### src/rtl/mio_counter.sv
// mio_counter: three-channel 32-bit down-counter on the MIO bus.
// Each channel can run as a one-shot, a periodic pulse or a square wave, paced by a shared prescaler.
module mio_counter #(
   parameter int DIV = 1
) (
   input  logic        clk,
   input  logic        rst,
   input  logic        counter_we,
   input  logic [1:0]  counter_sel,
   input  logic [31:0] Peripheral_in,
   output logic [31:0] counter_out,
   output logic        counter0_out,
   output logic        counter1_out,
   output logic        counter2_out
);
   typedef enum logic [1:0] {IDLE, RUN, DONE} st_t;
   st_t         st [3];
   logic [31:0] count [3];
   logic [31:0] reload [3];
   logic [8:0]  ctrl;
   logic [2:0]  out;
   logic [31:0] pre;
   logic        tick;
   assign tick = pre == 32'(DIV - 1);
   always_ff @(posedge clk or negedge rst) begin
      if (!rst) begin
         pre  <= '0;
         ctrl <= '0;
         out  <= '0;
         for (int i = 0; i < 3; i++) begin
            count[i]  <= '0;
            reload[i] <= '0;
            st[i]     <= IDLE;
         end
      end else begin
         pre <= tick ? '0 : pre + 32'd1;
         if (counter_we && counter_sel == 2'd3) ctrl <= Peripheral_in[8:0];
         for (int i = 0; i < 3; i++) begin
            // periodic output is a single-cycle pulse; anything but a terminal tick drops it
            if (ctrl[3*i +: 2] == 2'b01) out[i] <= 1'b0;
            if (counter_we && counter_sel == 2'(i)) begin
               reload[i] <= Peripheral_in;
               count[i]  <= Peripheral_in;
               out[i]    <= 1'b0;
               st[i]     <= RUN;
            end else if (st[i] == RUN && tick && ctrl[3*i+2]) begin
               if (ctrl[3*i +: 2] == 2'b00) begin
                  if (count[i] > 32'd1) count[i] <= count[i] - 32'd1;
                  else begin
                     count[i] <= '0;
                     out[i]   <= 1'b1;
                     st[i]    <= DONE;
                  end
               end else if (ctrl[3*i +: 2] != 2'b11 && reload[i] != '0) begin
                  if (count[i] > 32'd1) count[i] <= count[i] - 32'd1;
                  else begin
                     count[i] <= reload[i];
                     out[i]   <= ctrl[3*i+1] ? ~out[i] : 1'b1;
                  end
               end
            end
            if (counter_we && counter_sel == 2'd3 && Peripheral_in[3*i +: 2] != ctrl[3*i +: 2])
               out[i] <= 1'b0;
         end
      end
   end
   assign counter_out = counter_sel == 2'd0 ? count[0] :
                        counter_sel == 2'd1 ? count[1] :
                        counter_sel == 2'd2 ? count[2] : {23'b0, ctrl};
   assign counter0_out = out[0];
   assign counter1_out = out[1];
   assign counter2_out = out[2];
endmodule

### config.mk
export PLATFORM = ihp-sg13g2
export DESIGN_NAME = mio_counter
export DESIGN_NICKNAME = d
export VERILOG_FILES = /design/src/rtl/mio_counter.sv
export SDC_FILE = /design/constraint.sdc
export NUM_CORES = 1
export LEC_CHECK = 0
export BUFFER_PORTS_ARGS = -buffer_cell sg13g2_buf_2
export CORE_MARGIN = 24
export CORE_UTILIZATION = 35
export DETAILED_ROUTE_END_ITERATION = 16
export SLEW_MARGIN = 10
export SYNTH_ARGS = -nofsm -noshare
export SYNTH_HDL_FRONTEND = slang
export SYNTH_SLANG_ARGS = --single-unit
### constraint.sdc
create_clock -name clk -period 1.8 [get_ports clk]
set_input_delay 0.09 -clock clk [delete_from_list [all_inputs] [get_ports clk]]
set_output_delay 0.09 -clock clk [all_outputs]
set_load 0.1 [all_outputs]
# Yosys cells after proc, flatten, opt, wreduce, memory -nomap -nowiden
# Index checks and enable logic that the tools add are counted.
[totals] input_bits=37 reg_bits=242 out_inout_bits=35 elab_cells=140
[classes] reduce_logical=39 n_mux=61 n_bitwise=3 eq_ne=18 addsub=4 n_lt_le_gt_ge=3
[ops] operator="$mux 32" count=22
[ops] operator="$gt 32x1->1 const B" count=3
[ops] operator="$reduce_bool 32->1" count=3
[ops] operator="$sub 32x1->32 const B" count=3
[ops] operator="$add 32x1->32 const B" count=1
[ops] operator="$logic_not 32->1" count=1
[ops] operator="$mux 1" count=27
[ops] operator="$mux 2" count=12
[ops] operator="$logic_and 1x1->1" count=16
[ops] operator="$eq 2x1->1 const B" count=7
[ops] operator="$ne 2x2->1 const B" count=6
[ops] operator="$reduce_bool 2->1" count=6
[ops] operator="$reduce_and 3->1" count=3
[ops] operator="$reduce_bool 3->1" count=3
[ops] operator="$logic_not 2->1" count=4
[ops] operator="$ne 2x2->1" count=3
[ops] operator="$reduce_and 2->1" count=3
[ops] operator="$eq 2x2->1 const B" count=2
[ops] operator="$not 1->1" count=3

# Depth between registers and ports, before layout
# Gate-level depths: netlist of run 1.
[logic_depth] word_depth=8 depth_mapped=11 mapped_depth_nobuf=7

# Worst setup path before layout of run 1
# Ideal clock, no wire load.
[synth_timing] path_type="register to register" start="register pre[0]" end="register pre[31]" period_less_slack_ns=1.569 path_stages_with_launch=12 path_buffers=4 arrival_ns=1.446 path_slack_ns=0.231 required_time_ns=1.677 cell_sequence="dfrbpq_1 > buf_8 > and4_1 > buf_2 > nand4_1 > nor3_2 > and2_1 > buf_4 > nand3_1 > buf_4 > nor4_2 > xor2_1"
[synth_via] elab_chain_cells=2 word_cells_on_any_way=3
[synth_lines] item="start: declaration" line_no="22" source="logic [31:0] pre;"
[synth_lines] item="start signal: assignment" line_no="36" source="pre <= tick ? '0 : pre + 32'd1;"
[synth_lines] item="$add 32x1->32 or $logic_not 32->1 (tied branches)" line_no="36, 24"
[synth_lines] item="$mux 32 (*)" line_no="36"
# Mark *: on every way between the ends. The rest lies on a longest branch, timed or not.
# A chain may end at the register's enable or synchronous reset.

# Worst setup path in the final report of run 1
[layout_timing] start="register count[45] (netlist bit)" end="register count[51] (netlist bit)"
[layout_via] elab_chain_cells=6 word_cells_on_any_way=8
[layout_lines] item="start: declaration" line_no="18" source="logic [31:0] count [3];"
[layout_lines] item="start signal: indexed assignment" line_no="43" source="count[i] <= Peripheral_in;"
[layout_lines] item="start signal: indexed assignment" line_no="57" source="count[i] <= reload[i];"
[layout_lines] item="$sub 32x1->32 or $gt 32x1->1 (tied branches)" line_no="48, 55"
[layout_lines] item="$mux 32" line_no="55" source="if (count[i] > 32'd1) count[i] <= count[i] - 32'd1;"
[layout_lines] item="$mux 32" line_no="54" source="end else if (ctrl[3*i +: 2] != 2'b11 && reload[i] != '0) begin"
[layout_lines] item="$mux 32 (*)" line_no="47" source="if (ctrl[3*i +: 2] == 2'b00) begin"
[layout_lines] item="$mux 32 (*)" line_no="46" source="end else if (st[i] == RUN && tick && ctrl[3*i+2]) begin"
[layout_lines] item="$mux 32 (*)" line_no="41" source="if (counter_we && counter_sel == 2'(i)) begin"
# Mark *: on every way between the ends. The rest lies on a longest branch, timed or not. The select of a mux whose other input is x is not followed.

==> summary.txt, run 1 <==
Global route
  • Pin count of the biggest net entering global routing: 9
  • Initial antenna violation count: 0
  • Congestion Overflow GR: 0
  • Tot GR Track Use: between 8 and 9%
  • First-pass GRT wire length: around 99000 µm
  • Vias in the first global route: 13400

Pwr
  • Reg power frac: a little over half
  • Logic pwr share: approximately a fifth
  • Pwr per Cell Area: approximately 570 nW/µm²
  • Clock power share: between 20% and 30%
  • P_sw: 4390 µW
  • Worst IR drop on VDD: around 8200 µV
  • Switching share of power: about a quarter
  • Int Pwr: around 13000 µW
  • LEAKAGE: 2.86 µW

Routing
  • Routed Antenna Nets: 0
  • DRC Markers: 0
  • Via count: approximately 14000
  • Post-Route WL: ~67000 µm
  • Pre-Repair DR Iteration Count: 5
  • Vias per cell: 6.96
  • DR WL/cell: between 30 and 40 µm
  • Iter 0 DRT Violations: ~1200

Yosys
  • Ranking of synthesized cells by area: dfrbpq_1 46%, o21ai_1 10%, nand2_1 6.1%
  • YS warnings: 1
  • Yosys top cell area share: a little under half
  • Synth Instances: 1735
  • Post-synth top area cell: dfrbpq_1
  • Syn avg cell area: between 10 and 15 µm²
  • Mapped Area: about 26000 µm²
  • Prevailing post-synth register cell: dfrbpq_1
  • Sequential share of the synthesized area: between 40% and 50%
  • Mapped Nets: about 1800
  • Seq cells post-synth: roughly 240
  • Library cells used by synthesis: 36

Critical path
  • Setup crit end kind: register
  • Critical Path AT: 1870 ps
  • Crit path kind: register to register
  • Critical path data required time: approximately 2000 ps
  • R2r endpoint: count[51]
  • Crit start category: register
  • Worst reg-to-reg path cell count: 8
  • R2R setup slack: between 100 and 150 ps
  • CP Max Fanout: 8
  • R2r startpoint: count[45]

Die
  • Die span in x: around 320 µm
  • Area of the die: about 100000 µm²
  • I/O pin cnt: between 70 and 80
  • Initial Util: a little over a third
  • Cell Rows: a little over 70
  • # Taps: 0
  • Core region area: between 70000 and 80000 µm²
  • Die Span Y: between 300 and 400 µm

STA
  • Max-fanout violation count: 0
  • F_max: around 0.59 GHz
  • Final hold slack: roughly 32 ps
  • Unrepaired setup endpoints after global routing: true
  • Crit path time final: approximately 1700 ps
  • Clk_skew: 11.0 ps
  • Final Max Slew Viols: 0
  • Final Hold Viols: 0
  • Final cycle utilization of the critical path: a little over nine tenths
  • Worst-Margin Slew: 404 ps
  • Rel. slew slack: a little over four fifths
  • Setup violators final: 0

Worst hold path
  • Worst hold path startpoint: Peripheral_in[21]
  • Hold path cells: 3
  • WHS Endpoint: reload[85]
  • Min-Delay Path Class: input port to register

Clock tree
  • Cts bufs inserted: 40
  • Worst-path clk slew: around 30 ps
  • CTS tree: done
  • H-tree depth: 3
  • CTS sink count: between 200 and 250
  • Longest Clk Path Bufs: 3
  • Root Buffer: buf_8
  • Clock latency at the later pin of the worst-skew pair: approximately 300 ps

Layout
  • Net count, final: around 2000
  • Layout cell share with drive strength beyond 1: a little over a tenth
  • Finished Layout Cells: 2003
  • Number of diodes: 0
  • Area Growth Syn to Fin: 16.3%
  • Final core area utilization: about two fifths

Outcome
  • Status: complete, no violations

Placement
  • Placed insts: roughly 1900
  • Final GP Congestion: ~0.51
  • I/O Buffers: approximately 70
  • Detailed Place HPWL: 53200 µm

Flow run
  • Max cap viols: 0
-- critical path, stage by stage, from the launching register on --
cell      delay [ps]
dfrbpq_1         200
nor4_1           260
nand4_1          280
nor3_2           150
buf_2            160
buf_1            160
mux2_1           190
a21oi_1           80
a22oi_1           70
-- power groups by stage --
stage / clock, µW / combinational, µW / sequential (µW)
after floorplan: 0 / 2250 / 8790
after global placement: 0 / 3150 / 9110
after detailed placement: 0 / 3210 / 9130
after CTS: 4710 / 3230 / 9080
after global routing: 4910 / 3550 / 9190
final: 4690 / 3300 / 9100
-- cells by family after synthesis --
kind of cell / Yosys count / synth area share, %
muxes: 29 / 2.72
buffers and inverters: 273 / 8.10
AOI/OAI and AO/OA: 530 / 19.6
xor gates and xnor gates: 51 / 2.86
DFF: 242 / 45.8
and+or+nand+nor: 610 / 21.0
-- synthesized netlist by cell type, drive strengths merged (20+ instances only) --
| master | count |
|---|---|
| nand3 | 68 |
| o21ai | 288 |
| nor2 | 73 |
| nand4 | 21 |
| nor4 | 59 |
| nor2b | 29 |
| buf | 163 |
| and2 | 32 |
| nand2 | 216 |
| nor3 | 40 |
| inv | 110 |
| dfrbpq | 242 |
| xnor2 | 34 |
| a21o | 24 |
| or2 | 25 |
| a21oi | 129 |
| a22oi | 86 |
| mux2 | 20 |
-- registers in the layout, summed over array words and instances (netlist names) --
signal	flops
count	96
ctrl	9
out	3
pre	32
reload	96
st	6
-- per-layer routing --
metal | vias to the layer above | global-route usage [%] | routed length [µm]
Metal4 | 4 | 0.579 | 4530
Metal3 | 640 | 13.1 | 29200
Metal5 | - | 0 | 22
Metal1 | 6771 | - | -
Metal2 | 6535 | 20.2 | 32800
-- cells in the final DEF, fill, tap and decap left out, types with 3 or more instances in the layout --
cell and count:
nor3_2 8, mux4_1 9, mux2_1 20, and2_2 3, and3_1 6, buf_1 239
nor2b_1 29, nor4_2 15, a22oi_1 86, nor2_1 71, a21o_1 24, or3_1 8
and4_1 6, buf_16 46, dfrbpq_1 242, inv_1 110, and2_1 29, xnor2_1 34
nor3_1 32, a21oi_1 128, buf_8 24, nor4_1 44, nand2_1 213, buf_2 102
or2_1 24, a221oi_1 3, o21ai_1 288, buf_4 12, xor2_1 17, nand4_1 21
or4_1 8, nand2b_1 17, nand2_2 3, dlygate4sd3_1 8, nand3_1 68
-- cell type report --
class,instances,area (µm²)
inverters,110,599
fillers,4476,42800
multi-input cells,1220,12100
clock buffers,42,1710
flip-flops and latches,242,11900
repair buffers,389,3910
-- worst max-delay path by stage --
stage	startpoint	cells after the start	slack, ps	end
after floorplan	pre[0]	11	230	pre[31]
after global placement	pre[19]	9	-40	count[63]
after detailed placement	pre[21]	9	-50	count[44]
after CTS	pre[21]	9	2	count[53]
after global routing	reload[45]	9	-40	count[32]
final	count[45]	8	100	count[51]
-- stage by stage --
stage / setup WS, ps / TNS [ps] / power, µW / cell area, µm²
after floorplan: 231 / 0 / 11000 / 25900
after global placement: -38.1 / -305 / 12300 / 28100
after detailed placement: -53.3 / -664 / 12300 / 28100
after CTS: 2.17 / 0 / 17000 / 29900
after global routing: -35.9 / -140 / 17600 / 30100
final: 102 / 0 / 17100 / 30100
-- what timing repair did --
action	CTS	global route
hold endpoints to repair	16	1
endpoints found under the setup margin	30	97
gates resized for setup	2	31
pin swaps	0	3
hold buffers	7	1
setup buffers	0	9
No activity file was read; power rests on OpenSTA's default activity.
==> inputs of run 2 (changes only) <==
Settings changed: GPL_TIMING_DRIVEN from default to 0.
==> summary.txt, run 2 (synthesis results as in run 1) <==
Placement
  • I/O Buffers: 67 (-5.6%)
  • Post-Place Worst Slack: -549 ps (-496 ps)
  • Final GP Congestion: 0.527 (+2.6%)
  • Placed insts: 1950 (+0.31%)
  • Placement-stage cell area: 27600 µm² (-1.7%)
  • Detailed Place HPWL: 62800 µm (+18%)

Critical path
  • CP top delay family: simple AND/OR/NAND/NOR gates
  • Critical path depth in cells: 10 (+2)
  • Setup crit end kind: register
  • Critical Path Slowest Stage Cell: dfrbpq_1
  • Crit start category: register
  • Worst setup path start: count[70]
  • Buf/Inv on CP: 3 (+1)
  • CP max stage delay: 230 ps (-50 ps)
  • CP Max Fanout: 8 (unchanged)
  • Crit path kind: register to register
  • R2r endpoint: count[81]
  • Worst reg-to-reg path cell count: 10 (+2)
  • Most used cell along the critical path: buf_2
  • R2R setup slack: 20 ps (-90 ps)
  • R2r startpoint: count[70]
  • Critical Path AT: 1960 ps (+90 ps)
  • Worst Setup EP: count[81]
  • Critical path data required time: 1970 ps (about the same)
  • Worst-path cell chain: nor4_2 -> buf_2 -> nand4_1 -> buf_2 -> buf_2 -> nor2_2 -> nand3_1 -> o21ai_1 -> a21oi_1 -> a22oi_1

Layout
  • Area Growth Syn to Fin: 18.2%
  • Number of diodes: 0 (unchanged)
  • Largest regs: count (96), reload (96), pre (32)
  • Fin area: 30600 µm² (+1.7%)
  • Most frequent cells in the layout: 288 x o21ai_1, 254 x buf_1, 217 x dfrbpq_1
  • Most common cell after layout, fill and taps aside: o21ai_1
  • Layout cell share with drive strength beyond 1: 15.0% (+4.1 points)
  • Finished Layout Cells: 2055 (+2.6%)
  • Fillers: 4498 (+0.49%)
  • Net count, final: 2092 (+2.5%)
  • Final core area utilization: 42.0% (+0.69 points)

STA
  • Worst-Margin Slew: 369 ps (-35.1 ps)
  • Final cycle utilization of the critical path: 99.2% (+4.8 points)
  • Clk_skew: 14.9 ps (+3.91 ps)
  • Crit path time final: 1780 ps (+87.2 ps)
  • F_max: 0.560 GHz (-4.9%)
  • Final Hold Viols: 0 (unchanged)
  • Max-fanout violation count: 0 (unchanged)
  • Setup violators final: 0 (unchanged)
  • Rel. slew slack: 85.3% (+1.4 points)
  • Final Max Slew Viols: 0 (unchanged)
  • Final setup margin: 15.1 ps (-87.2 ps)

Pwr
  • Worst IR drop on VDD: 12000 µV (+48%)
  • Pwr per Cell Area: 565 nW/µm² (-0.41%)
  • LEAKAGE: 2.82 µW (-1.3%)

Die
  • Cell Rows: 71 (unchanged)
  • Core region area: 72900 µm² (unchanged)
  • Initial Util: 35.5% (unchanged)
  • # Taps: 0 (unchanged)
  • Die span in x: 320 µm (unchanged)
  • Area of the die: 102000 µm² (unchanged)
  • Die Span Y: 320 µm (unchanged)
  • I/O pin cnt: 72 (unchanged)

Routing
  • Iter 0 DRT Violations: 1421 (+20%)
  • DRC Markers: 0 (unchanged)
  • DR WL/cell: 39.0 µm (+17%)
  • Post-Route WL: 80100 µm (+20%)
  • Routed Antenna Nets: 0 (unchanged)
  • Via count: 15000 (+7.6%)
  • Pre-Repair DR Iteration Count: 5 (unchanged)
  • Vias per cell: 7.30 (+4.9%)

Worst hold path
  • Min-Delay Path Class: input port to register
  • Hold path cells: 3 (unchanged)

Clock tree
  • Longest Clk Path Bufs: 3 (unchanged)
  • Cts bufs inserted: 40 (unchanged)
  • Worst-path clk slew: 30 ps (about the same)
  • CTS sink count: 242 (unchanged)
  • Root Buffer: buf_8
  • CTS tree: done
  • H-tree depth: 3 (unchanged)
  • Clock latency at the later pin of the worst-skew pair: 310 ps (about the same)

Global route
  • First-pass GRT wire length: 115000 µm (+16%)
  • Vias in the first global route: 14400 (+7.8%)
  • Initial antenna violation count: 0 (unchanged)
  • Pin count of the biggest net entering global routing: 9 (unchanged)
  • Tot GR Track Use: 9.91% (+1.6 points)
  • Congestion Overflow GR: 0 (unchanged)

Flow run
  • Max cap viols: 0 (unchanged)

Outcome
  • Status: complete, no violations
==> run 2: cell count changes in the layout (fill, tap and decap cells not counted), sizes merged <==
cell	before	now
dlygate4sd3	8	5
buf	423	478
==> run 2: timing repair <==
action                     in CTS  in global routing
hold endpoints to repair       10                  0
pin swaps                      20                 53
setup endpoints to repair     100                125
hold buffers                    5                  0
setup buffers                  40                 39
gates resized for setup        66                100
==> run 2: power breakdown <==
group	switching, µW	internal [µW]	total [µW]
Clock	1670	3030	4700
Combinational	2200	1200	3410
Sequential	780	8430	9210
==> run 2: stage by stage <==
step	hold slack (ps)	TNS [ps]	total power, µW
finish	30.6	0	17300
global route	14.3	-809	17800
CTS	7.53	0	17100
detailed placement	275	-28250	12300
global placement	268	-373700	12200
floorplan	187	0	11000
==> run 2: tightest hold or removal path, cell delays in order <==
cell and delay (ps):
buf_2 70, a22oi_1 70, nand2b_1 40
==> run 2: final cells by class <==
| class | instances | area [µm²] | share of cell area, % |
|---|---|---|---|
| clock buffers | 42 | 1710 | 5.58 |
| multi-input cells | 1220 | 12300 | 40.1 |
| plain buffers | 145 | 1420 | 4.64 |
| inverters | 110 | 599 | 1.95 |
| flip-flops and latches | 242 | 11900 | 38.9 |
| repair buffers | 296 | 2710 | 8.83 |
==> run 2: how the worst min path moves through the flow <==
stage	slack [ps]	from	endpoint
floorplan	190	rst	count[0]
global placement	270	pre[31]	pre[31]
finish	30	Peripheral_in[11]	count[43]
detailed placement	270	pre[31]	pre[31]
global route	10	Peripheral_in[11]	count[43]
CTS	8	Peripheral_in[11]	count[43]
==> run 2: routing by layer <==
| metal | vias up | share of wire (%) | wire length, µm | track usage, % |
|---|---|---|---|---|
| Metal2 | 7076 | 43 | 34800 | 22.6 |
| Metal1 | 6876 | - | - | - |
| Metal3 | 998 | 44 | 35300 | 15.8 |
| Metal4 | 59 | 12 | 9650 | 2.07 |
| Metal5 | - | 0.46 | 366 | 0.0133 |
